## src/rtl/keypad_pkg.sv

```systemverilog
// Shared types and helpers for the keypad matrix scanner.
//
// Contents:
//   scan_state_t    - debounce FSM states
//   frame_result_t  - classification of one complete scan frame
//   code_width()    - bit width needed to index n items (never below 1)
//   KEY_CODE_W      - key code width for the default 4x4 keypad
package keypad_pkg;

    typedef enum logic [1:0] {
        ST_IDLE,
        ST_DEBOUNCE,
        ST_PRESSED,
        ST_RELEASE
    } scan_state_t;

    typedef enum logic [1:0] {
        FR_NONE,
        FR_KEY,
        FR_MULTI
    } frame_result_t;

    function automatic int code_width(input int n);
        return (n > 1) ? $clog2(n) : 1;
    endfunction

    localparam int KEY_CODE_W = code_width(16);

endpackage

```

## src/rtl/keypad_col_scan.sv

```systemverilog
// Column scan timing for the keypad matrix.
//
// Holds each column active for SCAN_DIV clocks. Rows are sampled on the last
// dwell cycle, so the row lines have settled after the column switch.
//
// Ports:
//   clk, reset  - board clock, synchronous active-high reset
//   col_out     - one-hot active-low column drive (column 0 after reset)
//   col_idx     - index of the active column
//   sample      - high on the last dwell cycle of every column
//   frame_end   - high on the sample cycle of the last column
module keypad_col_scan
    import keypad_pkg::*;
#(
    parameter int N_COLS   = 4,
    parameter int SCAN_DIV = 50000,
    localparam int COL_W   = code_width(N_COLS)
) (
    input  logic              clk,
    input  logic              reset,
    output logic [N_COLS-1:0] col_out,
    output logic [COL_W-1:0]  col_idx,
    output logic              sample,
    output logic              frame_end
);
    localparam int DWELL_W = code_width(SCAN_DIV);

    logic [DWELL_W-1:0] dwell;

    assign sample    = (dwell == DWELL_W'(SCAN_DIV - 1));
    assign frame_end = sample && (col_idx == COL_W'(N_COLS - 1));

    always_ff @(posedge clk) begin
        if (reset) begin
            dwell   <= '0;
            col_idx <= '0;
        end else if (sample) begin
            dwell   <= '0;
            col_idx <= (col_idx == COL_W'(N_COLS - 1)) ? '0 : col_idx + 1'b1;
        end else begin
            dwell <= dwell + 1'b1;
        end
    end

    always_comb begin
        col_out          = '1;
        col_out[col_idx] = 1'b0;
    end

endmodule

```

## src/rtl/keypad_matrix_scanner.sv

```systemverilog
// Keypad matrix scanner: drives active-low columns, samples active-low rows,
// debounces whole frames and reports one key code per accepted press.
//
// Optional feature macro: KEYPAD_AUTOREPEAT_EN (auto-repeat of key_valid while
// a key stays held; absent from the logic when undefined).
//
// Ports:
//   clk        - board clock
//   reset      - synchronous, active-high
//   row_in     - raw row returns, active-low, asynchronous to clk
//   col_out    - one-hot active-low column drive
//   key_code   - last accepted key, row*N_COLS + col
//   key_valid  - one-cycle pulse per accepted press (and per repeat)
//   key_held   - high while the accepted key is held
//   multi_err  - one-cycle pulse after a frame with two or more keys closed
//
// state       | meaning
// ------------+---------------------------------------------------------
// ST_IDLE     | no key accepted, waiting for a single-key frame
// ST_DEBOUNCE | candidate key seen in 'stable' consecutive frames
// ST_PRESSED  | key accepted, key_held high
// ST_RELEASE  | key apparently gone for 'rel' frames, key_held still high
module keypad_matrix_scanner
    import keypad_pkg::*;
#(
    parameter int N_COLS         = 4,
    parameter int N_ROWS         = 4,
    parameter int SCAN_DIV       = 50000,
    parameter int DEBOUNCE_SCANS = 4,
    parameter int REPEAT_DELAY   = 30,
    parameter int REPEAT_RATE    = 8,
    localparam int CODE_W        = code_width(N_ROWS * N_COLS)
) (
    input  logic              clk,
    input  logic              reset,
    input  logic [N_ROWS-1:0] row_in,
    output logic [N_COLS-1:0] col_out,
    output logic [CODE_W-1:0] key_code,
    output logic              key_valid,
    output logic              key_held,
    output logic              multi_err
);
    localparam int COL_W = code_width(N_COLS);
    localparam int ROW_W = code_width(N_ROWS);
    localparam int CNT_W = code_width(DEBOUNCE_SCANS + 1);

    // The two-flop synchroniser plus one settle cycle needs three dwell
    // cycles; a single-frame debounce would need acceptance straight from IDLE.
    if (SCAN_DIV < 3) begin : g_bad_scan_div
        $error("keypad_matrix_scanner: SCAN_DIV must be at least 3");
    end
    if (DEBOUNCE_SCANS < 2) begin : g_bad_debounce
        $error("keypad_matrix_scanner: DEBOUNCE_SCANS must be at least 2");
    end
    if (REPEAT_DELAY < 1 || REPEAT_RATE < 1) begin : g_bad_repeat
        $error("keypad_matrix_scanner: repeat parameters must be at least 1");
    end

    logic [COL_W-1:0] col_idx;
    logic             sample;
    logic             frame_end;

    keypad_col_scan #(
        .N_COLS   (N_COLS),
        .SCAN_DIV (SCAN_DIV)
    ) u_col_scan (
        .clk       (clk),
        .reset     (reset),
        .col_out   (col_out),
        .col_idx   (col_idx),
        .sample    (sample),
        .frame_end (frame_end)
    );

    logic [N_ROWS-1:0] row_meta;
    logic [N_ROWS-1:0] row_sync;

    always_ff @(posedge clk) begin
        if (reset) begin
            row_meta <= '1;
            row_sync <= '1;
        end else begin
            row_meta <= row_in;
            row_sync <= row_meta;
        end
    end

    // Closed keys in the active column: count (saturating at 2) and lowest row.
    logic [1:0]       col_hits;
    logic [ROW_W-1:0] col_first;

    always_comb begin
        col_hits  = 2'd0;
        col_first = '0;
        for (int r = 0; r < N_ROWS; r++) begin
            if (!row_sync[r]) begin
                if (col_hits == 2'd0) col_first = ROW_W'(r);
                if (col_hits != 2'd2) col_hits = col_hits + 2'd1;
            end
        end
    end

    // Frame accumulation; the totals include the column being sampled now so
    // the last column contributes on the frame_end cycle itself.
    logic [1:0]          acc_cnt;
    logic [CODE_W-1:0]   acc_code;
    logic [2:0]          sum_cnt;
    logic [1:0]          tot_cnt;
    logic [CODE_W-1:0]   col_code;
    logic [CODE_W-1:0]   frame_code;
    frame_result_t       frame_res;

    assign sum_cnt    = {1'b0, acc_cnt} + {1'b0, col_hits};
    assign tot_cnt    = (sum_cnt > 3'd2) ? 2'd2 : sum_cnt[1:0];
    assign col_code   = CODE_W'(int'(col_first) * N_COLS + int'(col_idx));
    assign frame_code = (acc_cnt != 2'd0) ? acc_code : col_code;

    always_comb begin
        frame_res = FR_NONE;
        if (tot_cnt == 2'd1)      frame_res = FR_KEY;
        else if (tot_cnt == 2'd2) frame_res = FR_MULTI;
    end

    always_ff @(posedge clk) begin
        if (reset || frame_end) begin
            acc_cnt  <= 2'd0;
            acc_code <= '0;
        end else if (sample) begin
            acc_cnt  <= tot_cnt;
            acc_code <= frame_code;
        end
    end

    scan_state_t       state, state_nx;
    logic [CODE_W-1:0] cand, cand_nx;
    logic [CNT_W-1:0]  stable, stable_nx;
    logic [CNT_W-1:0]  rel, rel_nx;
    logic [CODE_W-1:0] code_nx;
    logic              accept;
    logic              rpt_fire;

    always_comb begin
        state_nx  = state;
        cand_nx   = cand;
        stable_nx = stable;
        rel_nx    = rel;
        code_nx   = key_code;
        accept    = 1'b0;
        if (frame_end) begin
            case (state)
                ST_IDLE: begin
                    if (frame_res == FR_KEY) begin
                        state_nx  = ST_DEBOUNCE;
                        cand_nx   = frame_code;
                        stable_nx = CNT_W'(1);
                    end
                end
                ST_DEBOUNCE: begin
                    if (frame_res == FR_KEY && frame_code == cand) begin
                        if (stable == CNT_W'(DEBOUNCE_SCANS - 1)) begin
                            state_nx  = ST_PRESSED;
                            code_nx   = cand;
                            accept    = 1'b1;
                            stable_nx = '0;
                        end else begin
                            stable_nx = stable + 1'b1;
                        end
                    end else if (frame_res == FR_KEY) begin
                        cand_nx   = frame_code;
                        stable_nx = CNT_W'(1);
                    end else begin
                        state_nx  = ST_IDLE;
                        stable_nx = '0;
                    end
                end
                ST_PRESSED: begin
                    if (frame_res == FR_NONE ||
                        (frame_res == FR_KEY && frame_code != cand)) begin
                        state_nx = ST_RELEASE;
                        rel_nx   = CNT_W'(1);
                    end
                end
                ST_RELEASE: begin
                    // A multi-key frame neither confirms nor extends the release.
                    if (frame_res == FR_KEY && frame_code == cand) begin
                        state_nx = ST_PRESSED;
                        rel_nx   = '0;
                    end else if (frame_res != FR_MULTI) begin
                        if (rel == CNT_W'(DEBOUNCE_SCANS - 1)) begin
                            state_nx = ST_IDLE;
                            rel_nx   = '0;
                        end else begin
                            rel_nx = rel + 1'b1;
                        end
                    end
                end
                default: state_nx = ST_IDLE;
            endcase
        end
    end

`ifdef KEYPAD_AUTOREPEAT_EN
    localparam int RPT_MAX = (REPEAT_DELAY > REPEAT_RATE) ? REPEAT_DELAY : REPEAT_RATE;
    localparam int RPT_W   = code_width(RPT_MAX + 1);

    logic [RPT_W-1:0] rpt_cnt, rpt_cnt_nx;
    logic             rpt_armed, rpt_armed_nx;  // first repeat already issued
    logic [RPT_W-1:0] rpt_target;

    assign rpt_target = rpt_armed ? RPT_W'(REPEAT_RATE) : RPT_W'(REPEAT_DELAY);

    always_comb begin
        rpt_cnt_nx   = rpt_cnt;
        rpt_armed_nx = rpt_armed;
        rpt_fire     = 1'b0;
        if (state_nx == ST_IDLE || state_nx == ST_DEBOUNCE) begin
            rpt_cnt_nx   = '0;
            rpt_armed_nx = 1'b0;
        end else if (frame_end && state == ST_PRESSED && state_nx == ST_PRESSED) begin
            if (rpt_cnt + 1'b1 == rpt_target) begin
                rpt_fire     = 1'b1;
                rpt_cnt_nx   = '0;
                rpt_armed_nx = 1'b1;
            end else begin
                rpt_cnt_nx = rpt_cnt + 1'b1;
            end
        end
    end

    always_ff @(posedge clk) begin
        if (reset) begin
            rpt_cnt   <= '0;
            rpt_armed <= 1'b0;
        end else begin
            rpt_cnt   <= rpt_cnt_nx;
            rpt_armed <= rpt_armed_nx;
        end
    end
`else
    assign rpt_fire = 1'b0;
`endif

    always_ff @(posedge clk) begin
        if (reset) begin
            state     <= ST_IDLE;
            cand      <= '0;
            stable    <= '0;
            rel       <= '0;
            key_code  <= '0;
            key_valid <= 1'b0;
            multi_err <= 1'b0;
        end else begin
            state     <= state_nx;
            cand      <= cand_nx;
            stable    <= stable_nx;
            rel       <= rel_nx;
            key_code  <= code_nx;
            key_valid <= accept | rpt_fire;
            multi_err <= frame_end && (frame_res == FR_MULTI);
        end
    end

    assign key_held = (state == ST_PRESSED) || (state == ST_RELEASE);

endmodule

```

## config.mk

```make
export PLATFORM = ihp-sg13g2
export DESIGN_NAME = keypad_matrix_scanner
export DESIGN_NICKNAME = d
export VERILOG_FILES = /design/src/rtl/keypad_pkg.sv /design/src/rtl/keypad_col_scan.sv /design/src/rtl/keypad_matrix_scanner.sv
export SDC_FILE = /design/constraint.sdc
export NUM_CORES = 1
export LEC_CHECK = 0
export ABC_AREA = 1
export BUFFER_PORTS_ARGS = -buffer_cell sg13g2_buf_2
export CAP_MARGIN = 10
export CORE_ASPECT_RATIO = 1.25
export CORE_MARGIN = 18
export CORE_UTILIZATION = 31
export DETAILED_ROUTE_END_ITERATION = 12
export PLACE_DENSITY = 0.59
export SETUP_SLACK_MARGIN = 0.05
export SLEW_MARGIN = 40
export SYNTH_ARGS = -nofsm -noshare
export SYNTH_HDL_FRONTEND = slang
export SYNTH_SLANG_ARGS = --single-unit
export TNS_END_PERCENT = 20
```

## constraint.sdc

```tcl
create_clock -name clk -period 3.4 [get_ports clk]
set_input_delay 0.34 -clock clk [delete_from_list [all_inputs] [get_ports clk]]
set_output_delay 0.34 -clock clk [all_outputs]
set_load 0.01 [all_outputs]
```

# Yosys cells after proc, flatten, opt, wreduce, memory -nomap -nowiden
# Cells that the tools add are included.
# classes
addsub	9
order_cmp	3
n_eq_ne	24
n_mux	43
bitwise	4
n_reduce_logical	23
# op_table
operator	n
2-to-1 mux 2 bit	22
2-to-1 mux 3 bit	7
adder 16 x 1 -> 16 bit (second input constant)	1
== test 16 bit (second input constant)	1
inequality test 2 bit (second input constant)	7
2-to-1 mux 4 bit	3
inequality test 3 bit (second input constant)	4
one-hot mux 3 bit (2 select lines)	2
== test 2 bit (second input constant)	5
logical NOT 2 bit	5
adder 2 x 1 -> 2 bit (second input constant)	4
one-hot mux 2 bit (4 select lines)	1
one-hot mux 4 bit (2 select lines)	1
AND reduction 4 bit	2
AND reduction 7 bit	1
adder 3 x 1 -> 3 bit (second input constant)	2
== test 2 x 1 -> 1 bit (second input constant)	3
== test 3 x 2 -> 1 bit (second input constant)	2
2-to-1 mux 1 bit	6
AND reduction 3 bit	2
nonzero test 2 bit	3
logical AND 1 bit	5
adder 4 x 2 -> 4 bit	1
== test 4 bit	1
other kinds (11)	15
# word_totals
ff_bits	50
inputBits	6
output_inout_bits	11
wordCells	119

# Logic depth before layout (Yosys ltp)
# Gate-level depths: netlist (run 1).
# depth
depth_word	21
mapped_depth	15
ltp_nobuf	15

# Hierarchy
# From an unflattened synthesis (run 1), not the netlist that was laid out.
# hier_totals
cells_unflattened	308
hier_area_um2	4579.5
# modules_own_cells
module	n_inst	cells_per_inst	area_each_um2	seq_area_each_um2
keypad_matrix_scanner	1	208	3028.2	1567.6
keypad_col_scan	1	100	1551.3	881.8

# Worst setup path after synthesis (run 1)
# No wires, ideal clock.
# synth_timing
path_type	flip-flop to flip-flop
from	register u_col_scan.dwell[0]
to	register u_col_scan.dwell[15]
arrival_time_ns	1.234
required_time_ns	3.280
setup_slack_ns	2.045
stages_incl_launch_ff	16
n_path_buf	0
synth_period_minus_slack_ns	1.355
path_cell_list	dfrbpq_1 -> nand2_2 -> nor2b_2 -> nand2_2 -> nor2_2 -> nand2_1 -> nor2b_2 -> nand2_2 -> nor2b_2 -> nand2_2 -> nor2_2 -> nand2_2 -> nor3_2 -> and2_1 -> nor2_1 -> nor2_1
# synth_between
elab_chain_cells	2
word_cells_on_any_way	3
# synth_rtl
element	line	text
from (decl)	keypad_col_scan.sv:28	logic [DWELL_W-1:0] dwell;
from (signal assigned)	keypad_col_scan.sv:41	dwell <= dwell + 1'b1;
parallel branches: the longest is 2 deep, another holds adder 16 x 1 -> 16 bit	--	
# Several ways; the timed one is not identified.
# A chain may end at the register's enable or synchronous reset.

# Worst setup path after layout (run 1)
# layout_timing
from	register u_col_scan.dwell[0]
to	register cand[0]
# layout_between
elab_chain_cells	3
# layout_rtl
element	line	text
== test 16 bit	keypad_col_scan.sv:30	assign sample = (dwell == DWELL_W'(SCAN_DIV - 1));
logical AND 1 bit	keypad_col_scan.sv:31	assign frame_end = sample && (col_idx == COL_W'(N_COLS - 1));
AND reduction 3 bit (no line)	--	
to (signal assigned)	keypad_matrix_scanner.sv:254	cand <= cand_nx;
to (decl)	keypad_matrix_scanner.sv:135	logic [CODE_W-1:0] cand, cand_nx;
# No other way between the ends.

==> results of run 1 <==
-- registers in the layout (all words and copies together), names as in the netlist --
register	count
rel	3
row_meta	4
key_code	4
key_valid	1
u_col_scan.col_idx	2
acc_cnt	2
stable	3
u_col_scan.dwell	16
cand	4
acc_code	4
row_sync	4
multi_err	1
state	2
-- final timing paths --
| kind | from | end | slack [ns] | cells past startpoint |
|---|---|---|---|---|
| setup / recovery | u_col_scan.dwell[0] | cand[0] | 1.62 | 11 |
| hold / removal | row_in[3] | row_meta[3] | 0.26 | 2 |
| setup reg to reg | u_col_scan.dwell[0] | cand[0] | 1.62 | 11 |
| hold reg to reg | row_meta[0] | row_sync[0] | 0.27 | 1 |
-- cells in the final DEF, fill, tap and decap left out, types with 2 or more instances in the layout --
cell      netlist  routed
nand2_1        60      60
inv_1          45      51
dfrbpq_1       50      50
tiehi           1      50
nor2_1         38      38
a21oi_1        32      32
nand3_1        16      16
o21ai_1        16      16
buf_2           0      16
nor3_1         14      14
nand2b_1       13      13
buf_4           0       9
nand2_2         6       6
nor2b_1         6       6
buf_1           4       5
nor2b_2         3       3
nor3_2          3       3
and2_1          3       3
nand4_1         3       3
nor2_2          3       3
inv_2           2       2
-- layer usage --
layer	vias up	part of all wire, %	track usage (%)
Metal5	-	0.10	0
Metal4	2	2.3	0
Metal3	22	44	6.34
Metal2	844	53	10.1
Metal1	1174	-	-
-- logic make-up after synthesis --
family | after synthesis | share of synthesized area (%)
buffers and inverters | 51 | 6.21
AO/OA/AOI/OAI | 49 | 9.65
AND/OR/NAND/NOR | 171 | 30.9
flip-flops | 50 | 52.7
XOR/XNOR | 1 | 0.313
other | 1 | 0.156
-- critical path, cell delays in order (launching register included) --
cell and delay, ns:
dfrbpq_1 0.21, nand2_2 0.06, nor2b_2 0.08, nand2_2 0.10
nor3_2 0.25, nand3_1 0.32, nor2_1 0.14, inv_1 0.09
nor3_2 0.20, inv_2 0.08, o21ai_1 0.09, a21oi_1 0.05
-- power by group --
part | switching (mW) | internal, mW
combinational | 0.0258 | 0.0111
clock | 0.130 | 0.103
sequential | 0.00221 | 0.791
total | 0.158 | 0.905
-- metrics by stage --
step / hold WS [ns] / utilization [%]
global route: 0.230 / 36.9
finish: 0.258 / 36.9
global placement: 0.258 / 35.7
CTS: 0.244 / 36.9
floorplan: 0.253 / -
detailed placement: 0.257 / 35.7
-- cell type report --
cell class              instances  area share [%]
flip-flops and latches         50            46.1
multi-input cells             221            35.7
tie cells                      50            6.83
inverters                      47            4.88
repair buffers                 21            3.41
clock buffers                   9            2.46
clock inverters                 6           0.614
==> impl_metrics.ini, run 1 <==
[floorplanning]
dieWidth_um = 145
rows = 35
die_area_sq_um = 25100
die_h_um = 173
tap-cell-count = 0
fp.coreArea_sq_um = 14400
io_pins = 17
start_util_pct = 32.2

[yosys]
synth_top_area_share_pct = 52.7
ys_seq_elements = 50
syn_inst = 323
synth.largest_area_cell = dfrbpq_1
netlist_area_sq_um = 4640
yosys_warnings = 1
syn_area_per_cell_sq_um = 14.4
ys.flop_type = dfrbpq_1
ys_top_cells_by_area = dfrbpq_1, nand2_1, a21oi_1
synth_cell_types = 24
synth_seq_area_share_pct = 52.7
yosys-top-cells-count = nand2_1, dfrbpq_1, inv_1, nor2_1, a21oi_1
yosysMostFrequentCell = nand2_1

[routing]
drt_first_pass_iters = 4
vias = 2042
wl_per_cell_um = 16.9
route.metal4.wl_um = 156
drt_iter0_markers = 101
drtAntennaViolNets = 0
wl_metal2_um = 3630
wl_metal3_um = 3020
post_drt_via_cell_ratio = 5.05
drc = 0
routed_wl_um = 6810

[clock_tree]
cts-buffers-inserted = 9
clk_latency_ns = 0.24
cts_tree = built
cts_setup_buffers = 0
cts_sinks = 50
clk_pin_slew_worst_paths_ns = 0.05
holdBufCountCts = 0
clockBufferDepth = 2
cts-resized-gates = 0
root_buffer = buf_4
htree_levels = 3

[final_layout]
fin_nets = 406
seq_area_sq_um = 2450
layout.cells.non_filler = 404
multi_input_area_sq_um = 1900
layout-drive-gt1-share_pct = 10.4
fill_cells = 994
fin_area_sq_um = 5320
diodes = 0
area_growth_pct = 14.5

[timing]
finalCriticalPeriod_ns = 1.78
rsz0062_at_grt = no
fin_crit_sh_pct = 52.4
fmax_mhz = 561
slew_violations = 0
finClkSkew_ns = 0.00657
hold_viol_final = 0
worstMarginPinSlew_ns = 0.462
tns_ns = 0
relSlewSlack_pct = 81.6
drv_fanout = 0
fin_ws_ns = 1.62
setup_violations = 0

[grt]
grtUsageTotal_pct = 4.00
grt_pass1_wl_um = 11500
gr-total-overflow = 0
grt_max_degree = 9
antenna_found_initial = 0
grt_pass1_vias = 2047

[critical_path]
start_kind = flip-flop
critical_path_required_ns = 3.52
worstSetupPathType = flip-flop to flip-flop
endpoint_kind = flip-flop
arrival_ns = 1.90
crit_fanout = 7

[placement]
gp_congestion = 0.456
place_area_sq_um = 5150
io_buffers = 16
hpwl_um = 5310
dp.cells = 389
post-place-ws_ns = 1.60

[pwr]
leakage_nw = 570
power_density_nw_per_um2 = 200
power_mw = 1.06
ir_drop_mv = 2.42

[status]
status = finished, final reports clean

[worst_hold_path]
holdCritPathClass = input pin to flip-flop

[job]
cap_violations = 0
No activity file was read; power rests on OpenSTA's default activity.
==> inputs of run 2 (changes only) <==
==> constraint.sdc (replaced) <==
create_clock -name clk -period 1.7 [get_ports clk]
set_input_delay 0.17 -clock clk [delete_from_list [all_inputs] [get_ports clk]]
set_output_delay 0.17 -clock clk [all_outputs]
set_load 0.01 [all_outputs]
==> impl_metrics.ini, run 2 (synthesis gave the netlist of run 1 again) <==
[routing]
wl_metal2_um = 3710
wl_per_cell_um = 16.6
drt_first_pass_iters = 4
drtAntennaViolNets = 0
post_drt_via_cell_ratio = 5.06
drt_iter0_markers = 81
route.metal4.wl_um = 156
top_layer = Metal4
drc = 0
wl_metal3_um = 3020
routed_wl_um = 6880
vias = 2096

[clock_tree]
root_buffer = buf_4
clk_pin_slew_worst_paths_ns = 0.05
holdBufCountCts = 0
cts_tree = built
cts-buffers-inserted = 9
clockBufferDepth = 2
cts_sinks = 50
htree_levels = 3
clk_latency_ns = 0.23

[floorplanning]
die_area_sq_um = 25100
start_util_pct = 32.2
io_pins = 17
fp.coreArea_sq_um = 14400
rows = 35
dieWidth_um = 145
tap-cell-count = 0
die_h_um = 173

[placement]
hpwl_um = 5330
post-place-ws_ns = 0.0600
dp.cells = 392
place_area_sq_um = 5170
gp_congestion = 0.476
io_buffers = 16

[critical_path]
critical_path_required_ns = 1.82
worstSetupPathType = flip-flop to flip-flop
start_kind = flip-flop
arrival_ns = 1.62
endpoint_kind = flip-flop
crit_fanout = 5

[grt]
gr-total-overflow = 0
grt_max_degree = 9
antenna_found_initial = 0
grtUsageTotal_pct = 3.99
grt_pass1_wl_um = 11600
grt_pass1_vias = 2133

[final_layout]
diodes = 0
area_growth_pct = 17.9
layout-drive-gt1-share_pct = 14.0
finish.utilization_pct = 38.0
final_common_cell = nand2_1
top_register = u_col_scan.dwell
fin_nets = 416
layout_common_cells = nand2_1, inv_1, tiehi
fin_area_sq_um = 5480
layout.cells.non_filler = 414
largest_reg_flops = 16

[pwr]
ir_drop_mv = 7.56
leakage_nw = 570
power_mw = 2.13
power_density_nw_per_um2 = 389

[timing]
fmax_mhz = 664
worstMarginPinSlew_ns = 0.223
setup_violations = 0
relSlewSlack_pct = 91.1
fin_crit_sh_pct = 88.6
fin_ws_ns = 0.194
tns_ns = 0
finClkSkew_ns = 0.00296
drv_fanout = 0
finalCriticalPeriod_ns = 1.51
slew_violations = 0
hold_ws_ns = 0.0738
rsz0062_at_grt = yes
hold_viol_final = 0

[worst_hold_path]
holdCritPathClass = input pin to flip-flop

[status]
status = finished, final reports clean

[job]
cap_violations = 0
## run 2: cell types whose count changed in the layout (fill, tap and decap cells not counted), sizes merged
cell / delta
buf: +10
## run 2: repair_timing
| item | in CTS | in global routing |
|---|---|---|
| setup buffers | 1 | 6 |
| resized for setup | 1 | 11 |
| setup endpoints to repair | 1 | 13 |
| pin swaps | 1 | 10 |
## run 2: layer usage
metal	vias up	track usage [%]
Metal5	-	0
Metal4	0	0.0723
Metal3	16	6.34
Metal2	886	9.98
Metal1	1194	-
## run 2: layout make-up
type                            count  area, sq um
Sequential cell                    50         2450
Inverter                           47          261
Fill cell                         955         8940
Clock buffer                        9          131
Clock inverter                      6         32.7
Timing Repair Buffer               31          292
Multi-Input combinational cell    221         1950
Tie cell                           50          363
## run 2: critical path, cell delays in order (launching register included)
cell,delay (ns)
dfrbpq_1,0.22
nand2_1,0.10
nor2_1,0.07
nand2_1,0.10
nand2_2,0.06
nand2_1,0.09
nand2b_1,0.06
nand2_1,0.06
nand2_2,0.05
inv_2,0.05
nand2_2,0.05
nor2_2,0.05
nor3_2,0.18
inv_2,0.08
o21ai_1,0.10
a21oi_1,0.05
## run 2: where the power goes
group	switching (mW)	internal [mW]
registers	0.00440	1.58
logic	0.0545	0.0274
clock network	0.256	0.206
total	0.315	1.81
## run 2: final timing paths
path / startpoint / endpoint / slack, ns / cells past startpoint
min reg2reg: row_meta[3] / row_sync[3] / 0.27 / 1
max reg2reg: row_sync[0] / cand[3] / 0.19 / 15
max: row_sync[0] / cand[3] / 0.19 / 15
min: reset / u_col_scan.dwell[2] / 0.07 / 2
==> inputs of run 3 (changes only) <==
--- a/config.mk
+++ b/config.mk
@@ -12,6 +12,7 @@
 export CORE_MARGIN = 18
 export CORE_UTILIZATION = 31
 export DETAILED_ROUTE_END_ITERATION = 12
+export MAX_ROUTING_LAYER = Metal4
 export PLACE_DENSITY = 0.59
 export SETUP_SLACK_MARGIN = 0.05
 export SLEW_MARGIN = 40
==> impl_metrics.ini, run 3 (synthesis gave the netlist of run 1 again) <==
[floorplanning]
rows = 35
tap-cell-count = 0
die_area_sq_um = 25100
die_h_um = 173
fp.coreArea_sq_um = 14400
io_pins = 17
dieWidth_um = 145
start_util_pct = 32.2

[job]
cap_violations = 0

[final_layout]
layout_common_cells = nand2_1, inv_1, tiehi
layout.cells.non_filler = 414
layout-drive-gt1-share_pct = 14.0
final_common_cell = nand2_1
area_growth_pct = 17.9
fin_area_sq_um = 5480
fin_nets = 416
top_register = u_col_scan.dwell
largest_reg_flops = 16
diodes = 0

[status]
status = finished, final reports clean

[critical_path]
crit_fanout = 5
endpoint_kind = flip-flop
worstSetupPathType = flip-flop to flip-flop
critical_path_required_ns = 1.82
arrival_ns = 1.62
start_kind = flip-flop

[routing]
vias = 2097
drt_iter0_markers = 82
wl_per_cell_um = 16.7
drc = 0
post_drt_via_cell_ratio = 5.07
drtAntennaViolNets = 0
drt_first_pass_iters = 4
routed_wl_um = 6890

[timing]
finalCriticalPeriod_ns = 1.51
setup_violations = 0
fin_ws_ns = 0.194
worstMarginPinSlew_ns = 0.222
slew_violations = 0
relSlewSlack_pct = 91.2
drv_fanout = 0
hold_viol_final = 0
rsz0062_at_grt = yes
hold_ws_ns = 0.0714
fin_crit_sh_pct = 88.6
fmax_mhz = 664
finClkSkew_ns = 0.00370

[clock_tree]
root_buffer = buf_4
clockBufferDepth = 2
cts_sinks = 50
clk_pin_slew_worst_paths_ns = 0.05
cts_tree = built
cts-buffers-inserted = 9
htree_levels = 3
clk_latency_ns = 0.23

[grt]
grtUsageTotal_pct = 5.54
antenna_found_initial = 0
grt_pass1_wl_um = 11600
grt_max_degree = 9
grt_pass1_vias = 2149
gr-total-overflow = 0

[placement]
place_area_sq_um = 5170
hpwl_um = 5330
io_buffers = 16
post-place-ws_ns = 0.0600
gp_congestion = 0.588
dp.cells = 392

[pwr]
ir_drop_mv = 7.57
power_density_nw_per_um2 = 389
leakage_nw = 570

[worst_hold_path]
holdCritPathClass = input pin to flip-flop
[run 3: cell counts in the layout (fill, tap and decap cells not counted)]
Identical to the previous run, type by type.
[run 3: repair_timing]
action | CTS | global route
pin swaps | 1 | 10
setup buffers | 1 | 6
gates resized for setup | 1 | 11
setup endpoints to repair | 1 | 13
hold buffers | 0 | 0
[run 3: metrics by stage]
| step | power (mW) | utilization (%) | setup TNS, ns |
|---|---|---|---|
| finish | 2.13 | 38.0 | 0 |
| CTS | 2.15 | 37.2 | 0 |
| global route | 2.21 | 38.0 | -0.00995 |
| global placement | 1.68 | 35.9 | 0 |
| floorplan | 1.66 | - | 0 |
| detailed placement | 1.68 | 35.9 | 0 |
[run 3: worst max-delay path, cell delays in order (launching register included)]
cell and delay [ns]:
dfrbpq_1 0.22, nand2_1 0.10, nor2_1 0.07, nand2_1 0.10
nand2_2 0.06, nand2_1 0.09, nand2b_1 0.06, nand2_1 0.06
nand2_2 0.05, inv_2 0.05, nand2_2 0.05, nor2_2 0.05
nor3_2 0.18, inv_2 0.08, o21ai_1 0.10, a21oi_1 0.05
[run 3: per-layer routing]
layer	global-route usage [%]	wire [um]
Metal2	9.98	3730
Metal3	6.34	3000
Metal4	0.0723	170
Metal5	-	0
[run 3: final cells by class]
type,count,area (sq um)
multi-input combinational,221,1950
tie,50,363
timing repair buffer,31,292
clock inverter,6,32.7
sequential,50,2450
clock buffer,9,131
inverter,47,261
fill,955,8940
[run 3: path summary, 6_finish.rpt]
path,from,end,slack (ns),depth (start not counted)
worst max-delay path,row_sync[0],cand[3],0.19,15
worst min-delay path,reset,u_col_scan.dwell[2],0.07,2
worst max register to register,row_sync[0],cand[3],0.19,15
worst min register to register,row_meta[3],row_sync[3],0.27,1
[run 3: report_power, final]
part	switching, mW	internal [mW]
Combinational	0.0545	0.0274
Sequential	0.00443	1.58
Clock	0.257	0.206
